**config.mk**
```make
export PLATFORM = asap7
export DESIGN_NAME = pipe_ctl
export DESIGN_NICKNAME = d
export VERILOG_FILES = /design/src/rtl/pipe_ctl_pkg.sv /design/src/rtl/pipe_ctl.sv
export SDC_FILE = /design/constraint.sdc
export NUM_CORES = 1
export LEC_CHECK = 0
export BUFFER_PORTS_ARGS = -buffer_cell BUFx2_ASAP7_75t_R
export CAP_MARGIN = 0
export CORE_ASPECT_RATIO = 1.1
export CORE_UTILIZATION = 44
export CORNER = BC
export DETAILED_ROUTE_END_ITERATION = 10
export PLACE_DENSITY = 0.78
export SLEW_MARGIN = 10
export SYNTH_ARGS = -nofsm -noshare
export SYNTH_HDL_FRONTEND = slang
export SYNTH_SLANG_ARGS = --single-unit
```
**constraint.sdc**
```tcl
# times in ps, capacitances in fF
create_clock -name iw_clk -period 130 [get_ports iw_clk]
set_clock_uncertainty 10 [all_clocks]
set_input_delay 6.5 -clock iw_clk [delete_from_list [all_inputs] [get_ports iw_clk]]
set_output_delay 6.5 -clock iw_clk [all_outputs]
set_load 3 [all_outputs]
```
**src/rtl/pipe_ctl_pkg.sv**
```systemverilog
// Shared definitions for the pipeline hazard/redirect controller.
// Optional feature macro: PIPE_CTL_IRQ_EN (adds interrupt entry state).
package pipe_ctl_pkg;

  localparam int SIZE_ADDR = 16;

  // Legal range of the flush window length, in cycles.
  localparam int FLUSH_LEN_MIN = 1;
  localparam int FLUSH_LEN_MAX = 7;

  localparam logic [SIZE_ADDR-1:0] IRQ_VEC_DEFAULT = 16'h0010;

`ifdef PIPE_CTL_IRQ_EN
  typedef enum logic [1:0] {
    S_RUN   = 2'd0,
    S_FLUSH = 2'd1,
    S_IRQ   = 2'd2
  } state_t;
`else
  typedef enum logic [1:0] {
    S_RUN   = 2'd0,
    S_FLUSH = 2'd1
  } state_t;
`endif

  // Counter value loaded on a redirect: the window length clamped to the
  // legal range, minus one because the load cycle itself is the first
  // cycle of the window.
  function automatic logic [2:0] flush_load(input int len);
    int l;
    l = (len < FLUSH_LEN_MIN) ? FLUSH_LEN_MIN :
        (len > FLUSH_LEN_MAX) ? FLUSH_LEN_MAX : len;
    return 3'(l - 1);
  endfunction

endpackage

```
**src/rtl/pipe_ctl.sv**
```systemverilog
// Pipeline control: stalls on memory wait and load-use hazards, and
// redirects/flushes the front end on taken branches.
// Optional feature macro: PIPE_CTL_IRQ_EN (interrupt entry with ack pulse,
// redirect to IRQ_VEC, never taken mid translate sequence).
module pipe_ctl
  import pipe_ctl_pkg::*;
#(
  parameter int                   FLUSH_LEN = 2,
  parameter logic [SIZE_ADDR-1:0] IRQ_VEC   = IRQ_VEC_DEFAULT
) (
  input  logic                 iw_clk,
  input  logic                 iw_rst_n,
  input  logic                 iw_mem_wait,
  input  logic                 iw_ld_use,
  input  logic                 iw_br_taken,
  input  logic [SIZE_ADDR-1:0] iw_br_pc,
  input  logic                 iw_xt_busy,
`ifdef PIPE_CTL_IRQ_EN
  input  logic                 iw_irq_req,
  output logic                 ow_irq_ack,
`endif
  output logic                 ow_stall_if,
  output logic                 ow_stall_xt,
  output logic                 ow_stall_id,
  output logic                 ow_flush_if,
  output logic                 ow_flush_xt,
  output logic                 ow_flush_id,
  output logic                 ow_bubble_ex,
  output logic                 ow_redirect,
  output logic [SIZE_ADDR-1:0] ow_redirect_pc
);

  localparam logic [2:0] CNT_LOAD = flush_load(FLUSH_LEN);

  state_t     state;
  logic [2:0] cnt;
  logic       flush_q;
  logic       irq_take;
  logic       hazard;

`ifdef PIPE_CTL_IRQ_EN
  // A pending interrupt waits until the translate sequence is finished.
  assign irq_take = iw_irq_req & ~iw_xt_busy;
`else
  logic xt_busy_unused;
  assign xt_busy_unused = iw_xt_busy;
  assign irq_take       = 1'b0;
`endif

  // Load-use hazard only counts when nothing of higher priority claims the cycle.
  always_comb begin
    hazard = (state == S_RUN) & iw_ld_use & ~iw_br_taken & ~irq_take;
  end

  assign ow_stall_if  = iw_mem_wait | hazard;
  assign ow_stall_xt  = iw_mem_wait | hazard;
  assign ow_stall_id  = iw_mem_wait | hazard;
  assign ow_bubble_ex = ~iw_mem_wait & hazard;

  assign ow_flush_if = flush_q;
  assign ow_flush_xt = flush_q;
  assign ow_flush_id = flush_q;

  // Control FSM: redirect launch, flush window countdown, registered pulses.
  // NOTE: state and registered outputs use non-blocking assignments so every
  // reader in this edge sees the pre-edge values.
  always_ff @(posedge iw_clk or negedge iw_rst_n) begin
    if (!iw_rst_n) begin
      state          <= S_RUN;
      cnt            <= 3'd0;
      flush_q        <= 1'b0;
      ow_redirect    <= 1'b0;
      // NOTE: the target register is cleared too, so a reset never leaves a
      // stale PC visible on the port.
      ow_redirect_pc <= '0;
`ifdef PIPE_CTL_IRQ_EN
      ow_irq_ack     <= 1'b0;
`endif
    end else if (!iw_mem_wait) begin
      ow_redirect    <= 1'b0;
      ow_redirect_pc <= '0;
`ifdef PIPE_CTL_IRQ_EN
      ow_irq_ack     <= 1'b0;
`endif
      if (iw_br_taken) begin
        // Last branch wins, even inside a flush window or translate sequence.
        state          <= S_FLUSH;
        cnt            <= CNT_LOAD;
        flush_q        <= 1'b1;
        ow_redirect    <= 1'b1;
        ow_redirect_pc <= iw_br_pc;
      end else if (state == S_RUN && irq_take) begin
        cnt            <= CNT_LOAD;
        flush_q        <= 1'b1;
        ow_redirect    <= 1'b1;
        ow_redirect_pc <= IRQ_VEC;
`ifdef PIPE_CTL_IRQ_EN
        state          <= S_IRQ;
        ow_irq_ack     <= 1'b1;
`else
        state          <= S_FLUSH;
`endif
      end else if (state != S_RUN) begin
        if (cnt == 3'd0) begin
          state   <= S_RUN;
          flush_q <= 1'b0;
        end else begin
          state <= S_FLUSH;
          cnt   <= cnt - 3'd1;
        end
      end
    end
  end

endmodule

```
**asap7_excerpts/config.mk**
```make
# Excerpt of asap7/config.mk
# A value set with ?= is a default, which the design's own settings replace.
export DONT_USE_CELLS          = *x1p*_ASAP7* *xp*_ASAP7*
export DONT_USE_CELLS          += SDF* ICG*
export IO_PLACER_H             ?= M4
export IO_PLACER_V             ?= M5
export MIN_ROUTING_LAYER       ?= M2
export MIN_CLK_ROUTING_LAYER   ?= M4
export MAX_ROUTING_LAYER       ?= M7
```
**asap7_excerpts/tech.lef**
```lef
# Excerpt of asap7/lef/asap7_tech_1x_201209.lef
LAYER M2
  TYPE ROUTING ;
  DIRECTION HORIZONTAL ;
  WIDTH 0.018 ;
  PITCH 0.045 0.036 ;
END M2
LAYER M3
  TYPE ROUTING ;
  DIRECTION VERTICAL ;
  PITCH 0.036 ;
  WIDTH 0.018 ;
END M3
LAYER M4
  TYPE ROUTING ;
  DIRECTION HORIZONTAL ;
  PITCH 0.048 ;
  WIDTH 0.024 ;
END M4
LAYER M5
  TYPE ROUTING ;
  DIRECTION VERTICAL ;
  PITCH 0.048 ;
  WIDTH 0.024 ;
END M5
LAYER M6
  TYPE ROUTING ;
  DIRECTION HORIZONTAL ;
  PITCH 0.064 ;
  WIDTH 0.032 ;
END M6
LAYER M7
  TYPE ROUTING ;
  DIRECTION VERTICAL ;
  PITCH 0.064 ;
  WIDTH 0.032 ;
  TYPE ROUTING ;
  DIRECTION VERTICAL ;
END M7
# Excerpt of asap7/lef/asap7sc7p5t_28_R_1x_220121a.lef
SITE asap7sc7p5t
  CLASS CORE ;
  SIZE 0.054 BY 0.270 ;
END asap7sc7p5t
```
**asap7_excerpts/setRC.tcl**
```tcl
# Excerpt of asap7/setRC.tcl
# kohm/um and fF/um, for estimates until the routed wires are extracted.
set_layer_rc -layer M2 -resistance 4.62311E-02 -capacitance 1.84542E-01
set_layer_rc -layer M3 -resistance 3.63251E-02 -capacitance 1.53955E-01
set_layer_rc -layer M4 -resistance 2.03083E-02 -capacitance 1.89434E-01
set_layer_rc -layer M5 -resistance 1.93005E-02 -capacitance 1.71593E-01
set_layer_rc -layer M6 -resistance 1.18619E-02 -capacitance 1.76146E-01
set_layer_rc -layer M7 -resistance 1.25311E-02 -capacitance 1.47030E-01
set_wire_rc -signal -resistance 3.23151E-02 -capacitance 1.73323E-01
set_wire_rc -clock -resistance 5.13971E-02 -capacitance 1.44549E-01
```
**asap7_excerpts/cells.lib**
```liberty
/* An excerpt, not the whole library; the values are those that the flow read. It holds, for a
   selection of cell families, the type with the most total area after synthesis of the first run.
   Some cells of the worst setup path after layout of the first run are included. Delay tables are
   given for some arcs of that path. The other tables are samples, cut to their first index points.
   All files have the units and conditions of the first. Other cells, attributes and tables are
   omitted. */
/* asap7/lib/NLDM/asap7sc7p5t_AO_RVT_FF_nldm_211120.lib.gz */
library (asap7sc7p5t_AO_RVT_FF_nldm_211120) {
  delay_model : table_lookup;
  capacitive_load_unit (1,ff);
  leakage_power_unit : "1pW";
  time_unit : "1ps";
  voltage_unit : "1V";
  input_threshold_pct_fall : 50;
  input_threshold_pct_rise : 50;
  nom_temperature : 0;
  nom_voltage : 0.77;
  output_threshold_pct_fall : 50;
  output_threshold_pct_rise : 50;
  slew_lower_threshold_pct_fall : 10;
  slew_lower_threshold_pct_rise : 10;
  slew_upper_threshold_pct_fall : 90;
  slew_upper_threshold_pct_rise : 90;
  operating_conditions (PVT_0P77V_0C) {
    process : 1;
    temperature : 0;
    voltage : 0.77;
  }
  cell (AO21x2_ASAP7_75t_R) {
    area : 0.10206;
    leakage_power () {
      value : 117.924;
    }
    pin (Y) {
      direction : output;
      function : "(A1 * A2) + (B)";
    }
    pin (A1) {
      direction : input;
      capacitance : 0.619635;
      rise_capacitance : 0.619635;
      fall_capacitance : 0.612907;
    }
    pin (A2) {
      direction : input;
      capacitance : 0.635558;
      rise_capacitance : 0.635482;
      fall_capacitance : 0.635558;
    }
    pin (B) {
      direction : input;
      capacitance : 0.635811;
      rise_capacitance : 0.628616;
      fall_capacitance : 0.635811;
    }
  }
}
/* asap7/lib/NLDM/asap7sc7p5t_INVBUF_RVT_FF_nldm_220122.lib.gz */
library (asap7sc7p5t_INVBUF_RVT_FF_nldm_211120) {
  lu_table_template (delay_template_7x7_x1) {
    variable_1 : input_net_transition;
    variable_2 : total_output_net_capacitance;
  }
  cell (BUFx3_ASAP7_75t_R) {
    area : 0.08748;
    pin (Y) {
      direction : output;
      function : "A";
      timing () {
        related_pin : "A";
        timing_sense : positive_unate;
        timing_type : combinational;
        cell_rise (delay_template_7x7_x1) {
          index_1 ("5, 10, 20, 40, 80, 160, 320");
          index_2 ("1.44, 2.88, 5.76, 11.52, 23.04, 46.08, 92.16");
          values ( \
            "11.5991, 13.2707, 16.1685, 21.4832, 31.7658, 52.1587, 92.8633", \
            "13.1278, 14.7776, 17.6644, 22.9715, 33.2555, 53.6453, 94.3518", \
            "15.8255, 17.495, 20.3944, 25.6585, 35.9459, 56.3511, 97.0527", \
            "19.397, 21.1285, 24.0605, 29.4169, 39.6587, 60.0748, 100.767", \
            "24.01, 25.8579, 28.8689, 34.2457, 44.549, 64.9698, 105.804", \
            "29.7434, 31.8028, 35.0564, 40.4207, 50.6544, 71.1613, 111.883", \
            "36.184, 38.5544, 42.1955, 48.0169, 58.3653, 78.6883, 119.356" \
          );
        }
      }
    }
    pin (A) {
      direction : input;
      capacitance : 0.693513;
      rise_capacitance : 0.693366;
      fall_capacitance : 0.693513;
    }
  }
}
/* asap7/lib/NLDM/asap7sc7p5t_SIMPLE_RVT_FF_nldm_211120.lib.gz */
library (asap7sc7p5t_SIMPLE_RVT_FF_nldm_250407) {
  cell (AND3x1_ASAP7_75t_R) {
    area : 0.08748;
    cell_leakage_power : 64.4823;
    leakage_power () {
      value : 64.4823;
    }
    pin (Y) {
      direction : output;
      function : "(A * B * C)";
    }
    pin (A) {
      direction : input;
      capacitance : 0.653322;
      rise_capacitance : 0.652422;
      fall_capacitance : 0.653322;
    }
    pin (B) {
      direction : input;
      capacitance : 0.612447;
      rise_capacitance : 0.612447;
      fall_capacitance : 0.601276;
    }
    pin (C) {
      direction : input;
      capacitance : 0.645417;
      rise_capacitance : 0.645417;
      fall_capacitance : 0.633478;
    }
  }
}
/* asap7/lib/NLDM/asap7sc7p5t_SEQ_RVT_FF_nldm_220123.lib */
library (asap7sc7p5t_SEQ_RVT_FF_nldm_220123) {
  lu_table_template (delay_template_7x7) {
    variable_1 : input_net_transition;
    variable_2 : total_output_net_capacitance;
  }
  power_lut_template (passive_power_template_7x1) {
    variable_1 : input_transition_time;
  }
  cell (DFFASRHQNx1_ASAP7_75t_R) {
    area : 0.37908;
    leakage_power () {
      value : 190.671;
    }
    pin (QN) {
      direction : output;
      function : "IQN";
      timing () {
        related_pin : "CLK";
        timing_sense : non_unate;
        timing_type : rising_edge;
        cell_rise (delay_template_7x7) {
          index_1 ("5, 10, 20, 40, 80, 160, 320");
          index_2 ("0.72, 1.44, 2.88, 5.76, 11.52, 23.04, 46.08");
          values ( \
            "36.9439, 40.4758, 46.3054, 55.9834, 72.4464, 103.23, 163.707", \
            "38.459, 42.001, 47.8334, 57.5094, 74.0094, 104.727, 165.441", \
            "41.1668, 44.7092, 50.5411, 60.2201, 76.7139, 107.432, 168.159", \
            "45.1073, 48.6359, 54.4694, 64.1477, 80.6348, 111.372, 172.001", \
            "50.24, 53.786, 59.6159, 69.2883, 85.7843, 116.456, 177.253", \
            "56.9003, 60.432, 66.263, 75.9417, 92.3965, 123.158, 183.723", \
            "64.9872, 68.507, 74.3301, 83.9773, 100.474, 131.281, 191.669" \
          );
        }
      }
    }
    pin (CLK) {
      direction : input;
      capacitance : 0.503152;
      rise_capacitance : 0.503152;
      fall_capacitance : 0.502958;
      internal_power () {
        when : "(!D * !RESETN * !SETN * !QN)";
        rise_power (passive_power_template_7x1) {
          index_1 ("5, 10, 20");
          values ( \
            "0.3345, 0.32966, 0.324972" \
          );
        }
      }
    }
    pin (D) {
      direction : input;
      capacitance : 0.623429;
      rise_capacitance : 0.623429;
      fall_capacitance : 0.620511;
    }
    pin (RESETN) {
      direction : input;
      capacitance : 0.802909;
      rise_capacitance : 0.802909;
      fall_capacitance : 0.800303;
    }
    pin (SETN) {
      direction : input;
      capacitance : 1.16446;
      rise_capacitance : 1.16211;
      fall_capacitance : 1.16446;
    }
    ff (IQN,IQNN) {
      clear : "!SETN";
      clocked_on : "CLK";
      next_state : "!D";
      preset : "!RESETN";
    }
  }
}
```
The excerpt's cells in the synthesized netlist of the first run
Instances and area
  DFFASRHQNx1: count 22, area of all instances 8.340 um2
  AND3x1: count 15, area of all instances 1.312 um2
  AO21x2: count 11, area of all instances 1.123 um2
  BUFx3: count 3, area of all instances 0.262 um2
  types not in the excerpt (16): count 56, area of all instances 4.301 um2
  total: count 107, area of all instances 15.338 um2

Cell delays on the worst setup path of the routed design of the first run
Extracted parasitics: loads include the wires, and delays are computed at the effective capacitance, not at the whole load.
Launch
  path kind: register to output
  clock arrival at the launching flip-flop: 34.0 ps
Arcs
  DFFASRHQNx1: arc CLK -> QN, transitions rise -> rise, input wire delay 0.0 ps, slew at the input 25.7 ps, load capacitance 1.70 fF, arc delay 46.9 ps, arrival at the output 80.8 ps
  AND3x1: arc C -> Y, transitions rise -> rise, input wire delay 0.1 ps, slew at the input 20.1 ps, load capacitance 1.66 fF, arc delay 22.2 ps, arrival at the output 103.2 ps
  OR2x2: arc B -> Y, transitions rise -> rise, input wire delay 0.3 ps, slew at the input 14.8 ps, load capacitance 2.59 fF, arc delay 18.1 ps, arrival at the output 121.5 ps
  BUFx3: arc A -> Y, transitions rise -> rise, input wire delay 0.4 ps, slew at the input 11.6 ps, load capacitance 3.27 fF, arc delay 15.5 ps, arrival at the output 137.4 ps
End of the path
  data arrival time: 137.7 ps
  required time: 113.5 ps
  slack: -24.2 ps

==> results.md, run 1 <==
* Slew of the pin with the lowest slew margin at 73.0 ps
* Total power at 0.000552 W
* Fmax at 6480 MHz
* Finished Cell Area at 24.8 um2
* CP required at 114 ps
* Unrepaired setup endpoints after global routing: yes
* Largest area contributor in the netlist: DFFASRHQNx1
* Nets@finish at 249
* Final hold vios at 0
* Slew Viols, Final at 0
* Total CTS buffers at 3
* Ys flop type: DFFASRHQNx1
* Row count at 22
* DR vias/cell at 5.29
* Die Y at 8.19 um
* Worst-path clk slew at 26 ps
* Vias in the first global route at 1,421
* Max rail drop VDD at 13,500 uV
* Grt ovf at 0
* Count of antenna diodes in the layout at 0
* Avg Cell Area, Syn at 0.143 um2
* Final GP Congestion at 0.465
* Max-cap viol count at 0
* Top-count cell post-synth: DFFASRHQNx1
* Crit path largest cell delay at 47 ps
* Outcome: complete, but fails checks
* Area after DPL at 20.4 um2
* Max FO, Critical Path at 3
* Wire length on M3 at 187 um
* Inst Count DP at 212
* Worst-path cell chain: AND3x1 > OR2x2 > BUFx3
* WL final at 363 um
* Period utilization at 1.19
* Initial Utilization at 0.464
* WL per Instance at 1.35 um
* Number of synthesized register bits at 22
* Top-area cell type share of the netlist area at 0.544
* Non-filler instance count after layout at 269
* Fill cells at 151
* Dpl hpwl at 235 um
* Die width at 7.63 um
* HP Class: in2async
* Cell area after synthesis at 15.3 um2
* Async set-reset flop share out of synthesis at 1.00
* Ranking of synthesized cells by area: DFFASRHQNx1, AND3x1, AO21x2
* Min Clock Period, post-route at 154 ps
* Die area at 62.5 um2
* Cells after Synth at 107
* Failing checks: negative setup slack
* Reg2reg path depth at 5
* Top post-synthesis cells by count: DFFASRHQNx1, INVx1, AND3x1, AO21x2, AO21x1
* Core area at 33.0 um2
* Root Buffer: BUFx2
* Top-level I/O count at 46
* Skew-Pair Late Insertion Delay at 34 ps
* CP Capture Type: output port
* Seq/Total Area, Yosys at 0.544
* Critical path's slowest cell: DFFASRHQNx1
* Routed wl M4 at 38 um
* Post-synthesis to final-layout area growth at 61.8%
* Slew margin rel. at 0.772
* Pwr Density at 22,300 mW/mm2
* Final setup vio count at 7
* All-Layer GR Usage at 0.0750
* Initial DRC count at 17
* DRT antenna net count at 0
* H-tree depth at 1
* Global-route wire length before repair at 620 um
* Worst-case clock buffer depth at 2
* IO Port Bufs at 44
* Worst Path Class, Setup: reg2out
* 1st-pass router iterations at 2
* Vias at 1,424
* Yosys cell types at 20
* Lkg Pwr at 12.0 nW
* Share of layout cells above drive strength 1 at 0.560
* Crit start category: flop
* Final setup margin at -24.2 ps
* Syn. warnings at 1
* CTS tree: built
* DRC at 0
* Critical Path AT at 138 ps
* Clock sink total at 22
* Pin count of the biggest net entering global routing at 23
* WL M2 at 116 um
-- cell type report --
type                    count  area (um2)  area share
clock buffers               3       0.219     0.00881
well taps                  44        1.28      0.0517
multi-input cells          52        5.07       0.204
inverters                  22        1.01      0.0405
tie cells                  22       0.962      0.0388
flip-flops and latches     22        8.34       0.336
repair buffers            104        7.93       0.320
-- state kept, by name, summed over array words and instances (netlist names) --
name	cells
ow_redirect_pc	16
cnt	3
ow_flush_id	1
state	1
ow_redirect	1
-- timing repair --
action / in CTS / in global routing
gates resized for setup: 7 / 4
hold endpoints to repair: 43 / 0
pin swaps: 2 / 0
hold buffers: 51 / 0
cloned: 0 / 0
setup endpoints to repair: 10 / 10
setup buffers: 3 / 0
-- critical path, delay by kind of cell (launching register included) --
| kind | cells | cell delay [ps] |
|---|---|---|
| DFF | 1 | 47 |
| buffers and inverters | 1 | 15 |
| and+or+nand+nor | 2 | 40 |
-- per-stage QoR --
step	hold WS [ps]	worst slack, ps	setup TNS [ps]	utilization
6_report	0.693	-24.2	-99.5	0.751
3_5_place_dp	8.02	-2.62	-2.62	0.617
4_1_cts	2.88	-22.7	-93.5	0.749
2_1_floorplan	-20.4	0.284	0	-
5_1_grt	2.69	-28.7	-126	0.751
3_3_place_gp	7.68	0.0968	0	0.617
-- kinds of logic (layout without fill, tap and decap cells) --
kind of cell / count (synthesis) / count (layout) / share of synthesized area
compound gates: 25 / 25 / 0.166
buf+inv: 32 / 129 / 0.126
flops: 22 / 22 / 0.544
other cells: 1 / 22 / 0.00285
simple gates: 27 / 27 / 0.161
-- power by group --
part / total, W / switching, W / internal (W) / leakage (nW)
logic: 0.000228 / 0.000109 / 0.000118 / 9.41
registers: 0.000220 / 0.00000988 / 0.000210 / 2.43
clock network: 0.000105 / 0.0000730 / 0.0000317 / 0.130
total: 0.000552 / 0.000192 / 0.000360 / 12.0
-- path summary, 6_finish.rpt --
kind,startpoint,to,slack (ps)
hold / removal,iw_rst_n,ow_redirect_pc[1],0.7
max in group asynchronous,iw_rst_n,cnt[2],90
hold reg to reg,ow_redirect,ow_redirect,38
setup reg to reg,state[0],cnt[0],-4
min in group iw_clk,iw_br_taken,ow_flush_id,4
setup / recovery,state[0],ow_stall_id,-24
-- per-layer routing --
| layer | share of wire | GRT usage |
|---|---|---|
| M7 | 0 | 0 |
| M6 | 0 | 0 |
| M5 | 0.055 | 0.0273 |
| M4 | 0.10 | 0.0217 |
| M3 | 0.52 | 0.162 |
| M2 | 0.32 | 0.154 |
-- cell usage in the layout (no fill, tap or decap) --
cell | synthesis | layout
AND2x2 | 3 | 2
BUFx6f | 2 | 2
AO22x1 | 2 | 2
AND3x1 | 15 | 15
AO21x1 | 8 | 8
NOR2x1 | 2 | 2
INVx2 | 1 | 3
BUFx3 | 3 | 14
AO21x2 | 11 | 11
AND2x4 | 0 | 1
OR2x2 | 1 | 1
BUFx2 | 4 | 91
DFFASRHQNx1 | 22 | 22
TIEHIx1 | 1 | 22
AND4x1 | 3 | 3
AOI21x1 | 1 | 1
NAND2x1 | 2 | 2
NOR2x2 | 1 | 1
INVx1 | 21 | 19
OAI21x1 | 3 | 3
No activity file was read; power rests on OpenSTA's default activity.
==> run 2: changes to the inputs <==
--- a/config.mk
+++ b/config.mk
@@ -11,7 +11,7 @@
 export CORE_UTILIZATION = 44
 export CORNER = BC
 export DETAILED_ROUTE_END_ITERATION = 10
-export PLACE_DENSITY = 0.78
+export PLACE_DENSITY = 0.76
 export SLEW_MARGIN = 10
 export SYNTH_ARGS = -nofsm -noshare
 export SYNTH_HDL_FRONTEND = slang
--- a/constraint.sdc
+++ b/constraint.sdc
@@ -3,4 +3,4 @@
 set_clock_uncertainty 10 [all_clocks]
 set_input_delay 6.5 -clock iw_clk [delete_from_list [all_inputs] [get_ports iw_clk]]
 set_output_delay 6.5 -clock iw_clk [all_outputs]
-set_load 3 [all_outputs]
+set_load 5 [all_outputs]
==> run 2 against run 1 <==
Effect of this change: sequential power about the same; die area unchanged; critical path type unchanged; power increased by 12%; largest cell class is now buffers; the flow still finishes with violations (negative setup slack); critical endpoint is now ow_stall_if; sequential share of layout area decreased by 0.96 points; global-route usage about the same; worst hold slack improved by 0.55 ps.
==> results.md, run 2 (same netlist as run 1, synthesis figures left out) <==
* Final GP Congestion at 0.490
* DRT antenna net count at 0
* Outcome: complete, but fails checks
* Final hold vios at 0
* Count of antenna diodes in the layout at 0
* Skew-Pair Late Insertion Delay at 36 ps
* Min Clock Period, post-route at 157 ps
* Commonest cells after routing, fill and taps aside: BUFx2, BUFx3, DFFASRHQNx1, TIEHIx1, INVx1
* Initial Utilization at 0.464
* WL final at 397 um
* Post-synthesis to final-layout area growth at 66.5%
* 1st-pass router iterations at 3
* Largest Register: ow_redirect_pc
* Vias at 1,425
* M2 global-route usage at 0.150
* Core area at 33.0 um2
* Period utilization at 1.21
* Initial DRC count at 21
* Final setup vio count at 10
* Pwr Density at 24,100 mW/mm2
* WL per Instance at 1.46 um
* Slew margin rel. at 0.767
* Clock sink total at 22
* Global-route wire length before repair at 612 um
* CP Capture Type: output port
* Share of layout cells above drive strength 1 at 0.564
* Lkg Pwr at 12.9 nW
* Max FO, Critical Path at 3
* Worst path bufs/invs at 1
* Crit path largest cell delay at 47 ps
* Crit start category: flop
* Biggest regs: ow_redirect_pc x16, cnt x3
* Die Y at 8.19 um
* CP required at 114 ps
* Total CTS buffers at 3
* Nets@finish at 250
* GR peak layer: M3
* Worst-path clk slew at 29 ps
* Slew Viols, Final at 0
* Critical path's slowest cell: DFFASRHQNx1
* DRC at 0
* Pin count of the biggest net entering global routing at 23
* Worst-path cell chain: AND3x1 > OR2x6 > BUFx6f
* Row count at 22
* Register area at 8.34 um2
* Die area at 62.5 um2
* Multi-input gate area at 5.16 um2
* Critical Path AT at 141 ps
* DR vias/cell at 5.26
* Fmax at 6370 MHz
* Worst Path Class, Setup: reg2out
* GR M3 Demand/Resource at 0.160
* Total negative slack at -129 ps
* CP top delay family: flip-flops
* HP Class: in2reg
* Vias in the first global route at 1,352
* Area after DPL at 20.4 um2
* Grt ovf at 0
* IO Port Bufs at 44
* Slew of the pin with the lowest slew margin at 74.5 ps
* Die width at 7.63 um
* Top-level I/O count at 46
* All-Layer GR Usage at 0.0754
* H-tree depth at 1
* Max rail drop VDD at 15,600 uV
* Root Buffer: BUFx2
* Fill cells at 143
* Unrepaired setup endpoints after global routing: yes
* Final setup margin at -27.0 ps
* Dpl hpwl at 243 um
* Most common cell after layout, fill and taps aside: BUFx2
* Max-cap viol count at 0
* M4 GRT Util at 0.0237
* Finished Cell Area at 25.5 um2
* Number of flip-flops in the largest register at 16
* CTS tree: built
* Worst-case clock buffer depth at 2
* Failing checks: negative setup slack
[run 2: layout make-up]
type | instances | share of cell area
inverters | 22 | 0.0394
flip-flops and latches | 22 | 0.326
clock inverters | 1 | 0.00285
well taps | 44 | 0.0502
multi-input cells | 52 | 0.202
clock buffers | 3 | 0.00856
repair buffers | 105 | 0.333
tie cells | 22 | 0.0377
[run 2: worst paths after layout]
kind | start | end | slack (ps) | cells after the start
setup / recovery | state[0] | ow_stall_if | -27 | 3
hold / removal | iw_br_taken | cnt[0] | 1 | 4
setup reg to reg | state[0] | cnt[0] | -6 | 5
hold reg to reg | ow_redirect_pc[7] | ow_redirect_pc[7] | 40 | 2
max in group asynchronous | iw_rst_n | cnt[2] | 79 | 5
min in group asynchronous | iw_rst_n | ow_redirect_pc[14] | 11 | 5
[run 2: stage by stage]
step / total power, W / cells / setup WS [ps] / util / hold WS [ps]
after CTS: 0.000594 / 269 / -26.7 / 0.757 / 0.344
after detailed placement: 0.000419 / 212 / -2.82 / 0.617 / 7.87
after global placement: 0.000417 / 212 / 0.175 / 0.617 / 8.35
final: 0.000616 / 271 / -27.0 / 0.773 / 1.24
after floorplan: 0.000367 / 128 / 0.178 / - / -20.4
after global routing: 0.000630 / 271 / -30.0 / 0.773 / 0.875
[run 2: worst reg2reg max path, stage delays in order (launching register included)]
cell         delay, ps
DFFASRHQNx1         48
BUFx3               20
INVx2                7
AND2x4              15
AO21x1              14
AO21x1              13
[run 2: power breakdown]
part / internal (W) / leakage [nW] / switching, W
clock: 0.0000361 / 0.179 / 0.0000852
combinational: 0.000138 / 10.3 / 0.000136
sequential: 0.000210 / 2.43 / 0.0000104
total: 0.000384 / 12.9 / 0.000232
[run 2: repair_timing]
item / 4_1_cts / 5_1_grt
endpoints found under the hold margin: 44 / 0
hold buffers: 50 / 0
setup buffers: 3 / 2
setup endpoints to repair: 10 / 22
gates cloned: 0 / 0
pin swaps: 3 / 4
resized for setup: 17 / 19
[run 2: routing by layer]
metal | vias to the layer above | share of wire | wire length (um)
M7 | - | 0 | 0
M6 | 0 | 0 | 0
M5 | 0 | 0.048 | 19
M4 | 25 | 0.088 | 35
M3 | 91 | 0.54 | 213
M2 | 756 | 0.32 | 129
M1 | 553 | - | -
==> run 3: changes to the inputs <==
--- a/config.mk
+++ b/config.mk
@@ -11,6 +11,7 @@
 export CORE_UTILIZATION = 44
 export CORNER = BC
 export DETAILED_ROUTE_END_ITERATION = 10
+export MAX_ROUTING_LAYER = M5
 export PLACE_DENSITY = 0.76
 export SLEW_MARGIN = 10
 export SYNTH_ARGS = -nofsm -noshare
==> constraint.sdc (replaced) <==
# times in ps, capacitances in fF
create_clock -name iw_clk -period 130 [get_ports iw_clk]
set_clock_uncertainty 10 [all_clocks]
set_input_delay 26 -clock iw_clk [delete_from_list [all_inputs] [get_ports iw_clk]]
set_output_delay 26 -clock iw_clk [all_outputs]
set_load 5 [all_outputs]
==> run 3 against run 2 <==
Effect of this change: the run ends with negative hold slack, negative setup slack unresolved; combinational power barely moved; count of clock-buffer cells in the layout did not move; sequential power barely moved; largest cell class is now registers; critical path depth did not move; sequential cell count did not move; maximum frequency fell by 10%; largest power group unchanged; clock power barely moved; critical endpoint unchanged; core utilization fell by 2.6 points; sequential share of layout area rose by 1.1 points.
==> results.md, run 3 (same netlist as run 1, synthesis figures left out) <==
* Outcome: complete, but fails checks
* Failing checks: negative hold slack, negative setup slack
* Min Hold Slack at -0.0779 ps
* Critical Path AT at 139 ps
* Min Clock Period, post-route at 175 ps
* Inst Count DP at 216
* Period utilization at 1.35
* DP Worst Slack at -7.69 ps
* Vias at 1,315
* Commonest cells after routing, fill and taps aside: BUFx2, BUFx3, DFFASRHQNx1, TIEHIx1, INVx1
* Dpl hpwl at 246 um
* Crit path largest cell delay at 46 ps
* R2R setup slack at -4 ps
* Final setup margin at -45.0 ps
* Final hold vios at 2
* WL per Instance at 1.46 um
* Crit start category: flop
* CP required at 94 ps
* Final core utilization at 0.747
* Share of layout cells above drive strength 1 at 0.526
* Min-Delay Endpoint: ow_redirect_pc[5]
* GR M3 Demand/Resource at 0.159
* Fill cells at 160
* Worst-path clk slew at 30 ps
* CTS tree: built
* DRT antenna net count at 0
* DRC at 0
* Worst-case clock buffer depth at 2
* Max FO, Critical Path at 3
* HP Start: iw_br_pc[5]
* Final setup vio count at 26
* Final GP Congestion at 0.569
* Initial Utilization at 0.464
* Nets@finish at 232
* Worst r2r src: state[0]
* Biggest regs: ow_redirect_pc x16, cnt x3
* Row count at 22
* Critical path's slowest cell: DFFASRHQNx1
* IO Port Bufs at 44
* Clock sink total at 22
* Max-cap viol count at 0
* Count of antenna diodes in the layout at 0
* Largest Register: ow_redirect_pc
* DR vias/cell at 5.20
* Worst path bufs/invs at 1
* Fmax at 5720 MHz
* Slew margin rel. at 0.777
* Die width at 7.63 um
* Die area at 62.5 um2
* WL final at 370 um
* Top-level I/O count at 46
* Grt ovf at 0
* Number of flip-flops in the largest register at 16
* Hold depth at 3
* Initial DRC count at 26
* Reg2reg path depth at 5
* Post-synthesis to final-layout area growth at 60.9%
* CP Capture Type: output port
* Vias in the first global route at 1,328
* Most common cell after layout, fill and taps aside: BUFx2
* H-tree depth at 1
* Lkg Pwr at 12.8 nW
* 1st-pass router iterations at 4
* All-Layer GR Usage at 0.0924
* Slew Viols, Final at 0
* Worst R2R End: cnt[0]
* Unrepaired setup endpoints after global routing: yes
* Root Buffer: BUFx2
* Worst-path cell chain: AND3x1 > OR2x6 > BUFx6f
* Die Y at 8.19 um
* Global-route wire length before repair at 573 um
* M4 GRT Util at 0.0263
* GR peak layer: M3
* Max rail drop VDD at 14,100 uV
* CP top delay family: flip-flops
* HP Class: in2reg
* M2 global-route usage at 0.125
* Worst Path Class, Setup: reg2out
* Non-filler instance count after layout at 253
* Slew of the pin with the lowest slew margin at 71.2 ps
* Pwr Density at 24,700 mW/mm2
* Core area at 33.0 um2
* Skew-Pair Late Insertion Delay at 36 ps
* Pin count of the biggest net entering global routing at 23
* Total CTS buffers at 3
-- run 3: cell types whose count changed in the layout (fill, tap and decap cells not counted) --
cell	previous run	this run
BUFx2	78	41
BUFx6f	7	10
BUFx3	23	39
-- run 3: cell type report --
class	instances	area, um2	share of cell area
Clock buffer	3	0.219	0.00886
Inverter	22	1.01	0.0408
Timing Repair Buffer	87	7.64	0.310
Multi-Input combinational cell	52	5.16	0.209
Tap cell	44	1.28	0.0520
Tie cell	22	0.962	0.0390
Clock inverter	1	0.0729	0.00295
Sequential cell	22	8.34	0.338
-- run 3: what timing repair did --
| item | 4_1_cts | 5_1_grt |
|---|---|---|
| endpoints found under the setup margin | 27 | 27 |
| cloned | 0 | 0 |
| endpoints found under the hold margin | 33 | 3 |
| gates resized for setup | 34 | 7 |
| hold buffers | 15 | 3 |
| setup buffers | 10 | 5 |
| pin swaps | 4 | 2 |
-- run 3: worst max path at each step --
stage               cells after the start          end         from
global route                            3  ow_stall_xt     state[0]
detailed placement                      5  ow_stall_xt  iw_br_taken
CTS                                     3  ow_stall_xt     state[0]
floorplan                               3  ow_stall_if     state[0]
finish                                  3  ow_stall_if     state[0]
global placement                        5  ow_stall_xt  iw_br_taken
-- run 3: tightest hold or removal path, stage by stage --
cell and delay [ps]:
BUFx2 11, AND3x1 11, AO21x2 14
-- run 3: where the power goes --
| group | switching [W] | leakage [nW] | internal (W) | total [W] |
|---|---|---|---|---|
| Sequential | 0.0000101 | 2.43 | 0.000210 | 0.000220 |
| Clock | 0.0000825 | 0.179 | 0.0000360 | 0.000119 |
| Combinational | 0.000133 | 10.2 | 0.000138 | 0.000271 |
| Total | 0.000225 | 12.8 | 0.000384 | 0.000609 |
-- run 3: through the flow --
step / setup TNS, ps / power (W) / area [um2]
2_1_floorplan: -40.0 / 0.000369 / 16.5
3_3_place_gp: -64.3 / 0.000423 / 20.9
3_5_place_dp: -77.5 / 0.000425 / 20.9
4_1_cts: -479 / 0.000588 / 23.8
5_1_grt: -594 / 0.000627 / 24.7
6_report: -485 / 0.000609 / 24.7
-- run 3: metal layers --
layer,up-vias,wire length (um)
M1,517,-
M2,679,113
M3,80,200
M4,39,30
M5,0,24
M6,0,0
M7,-,0
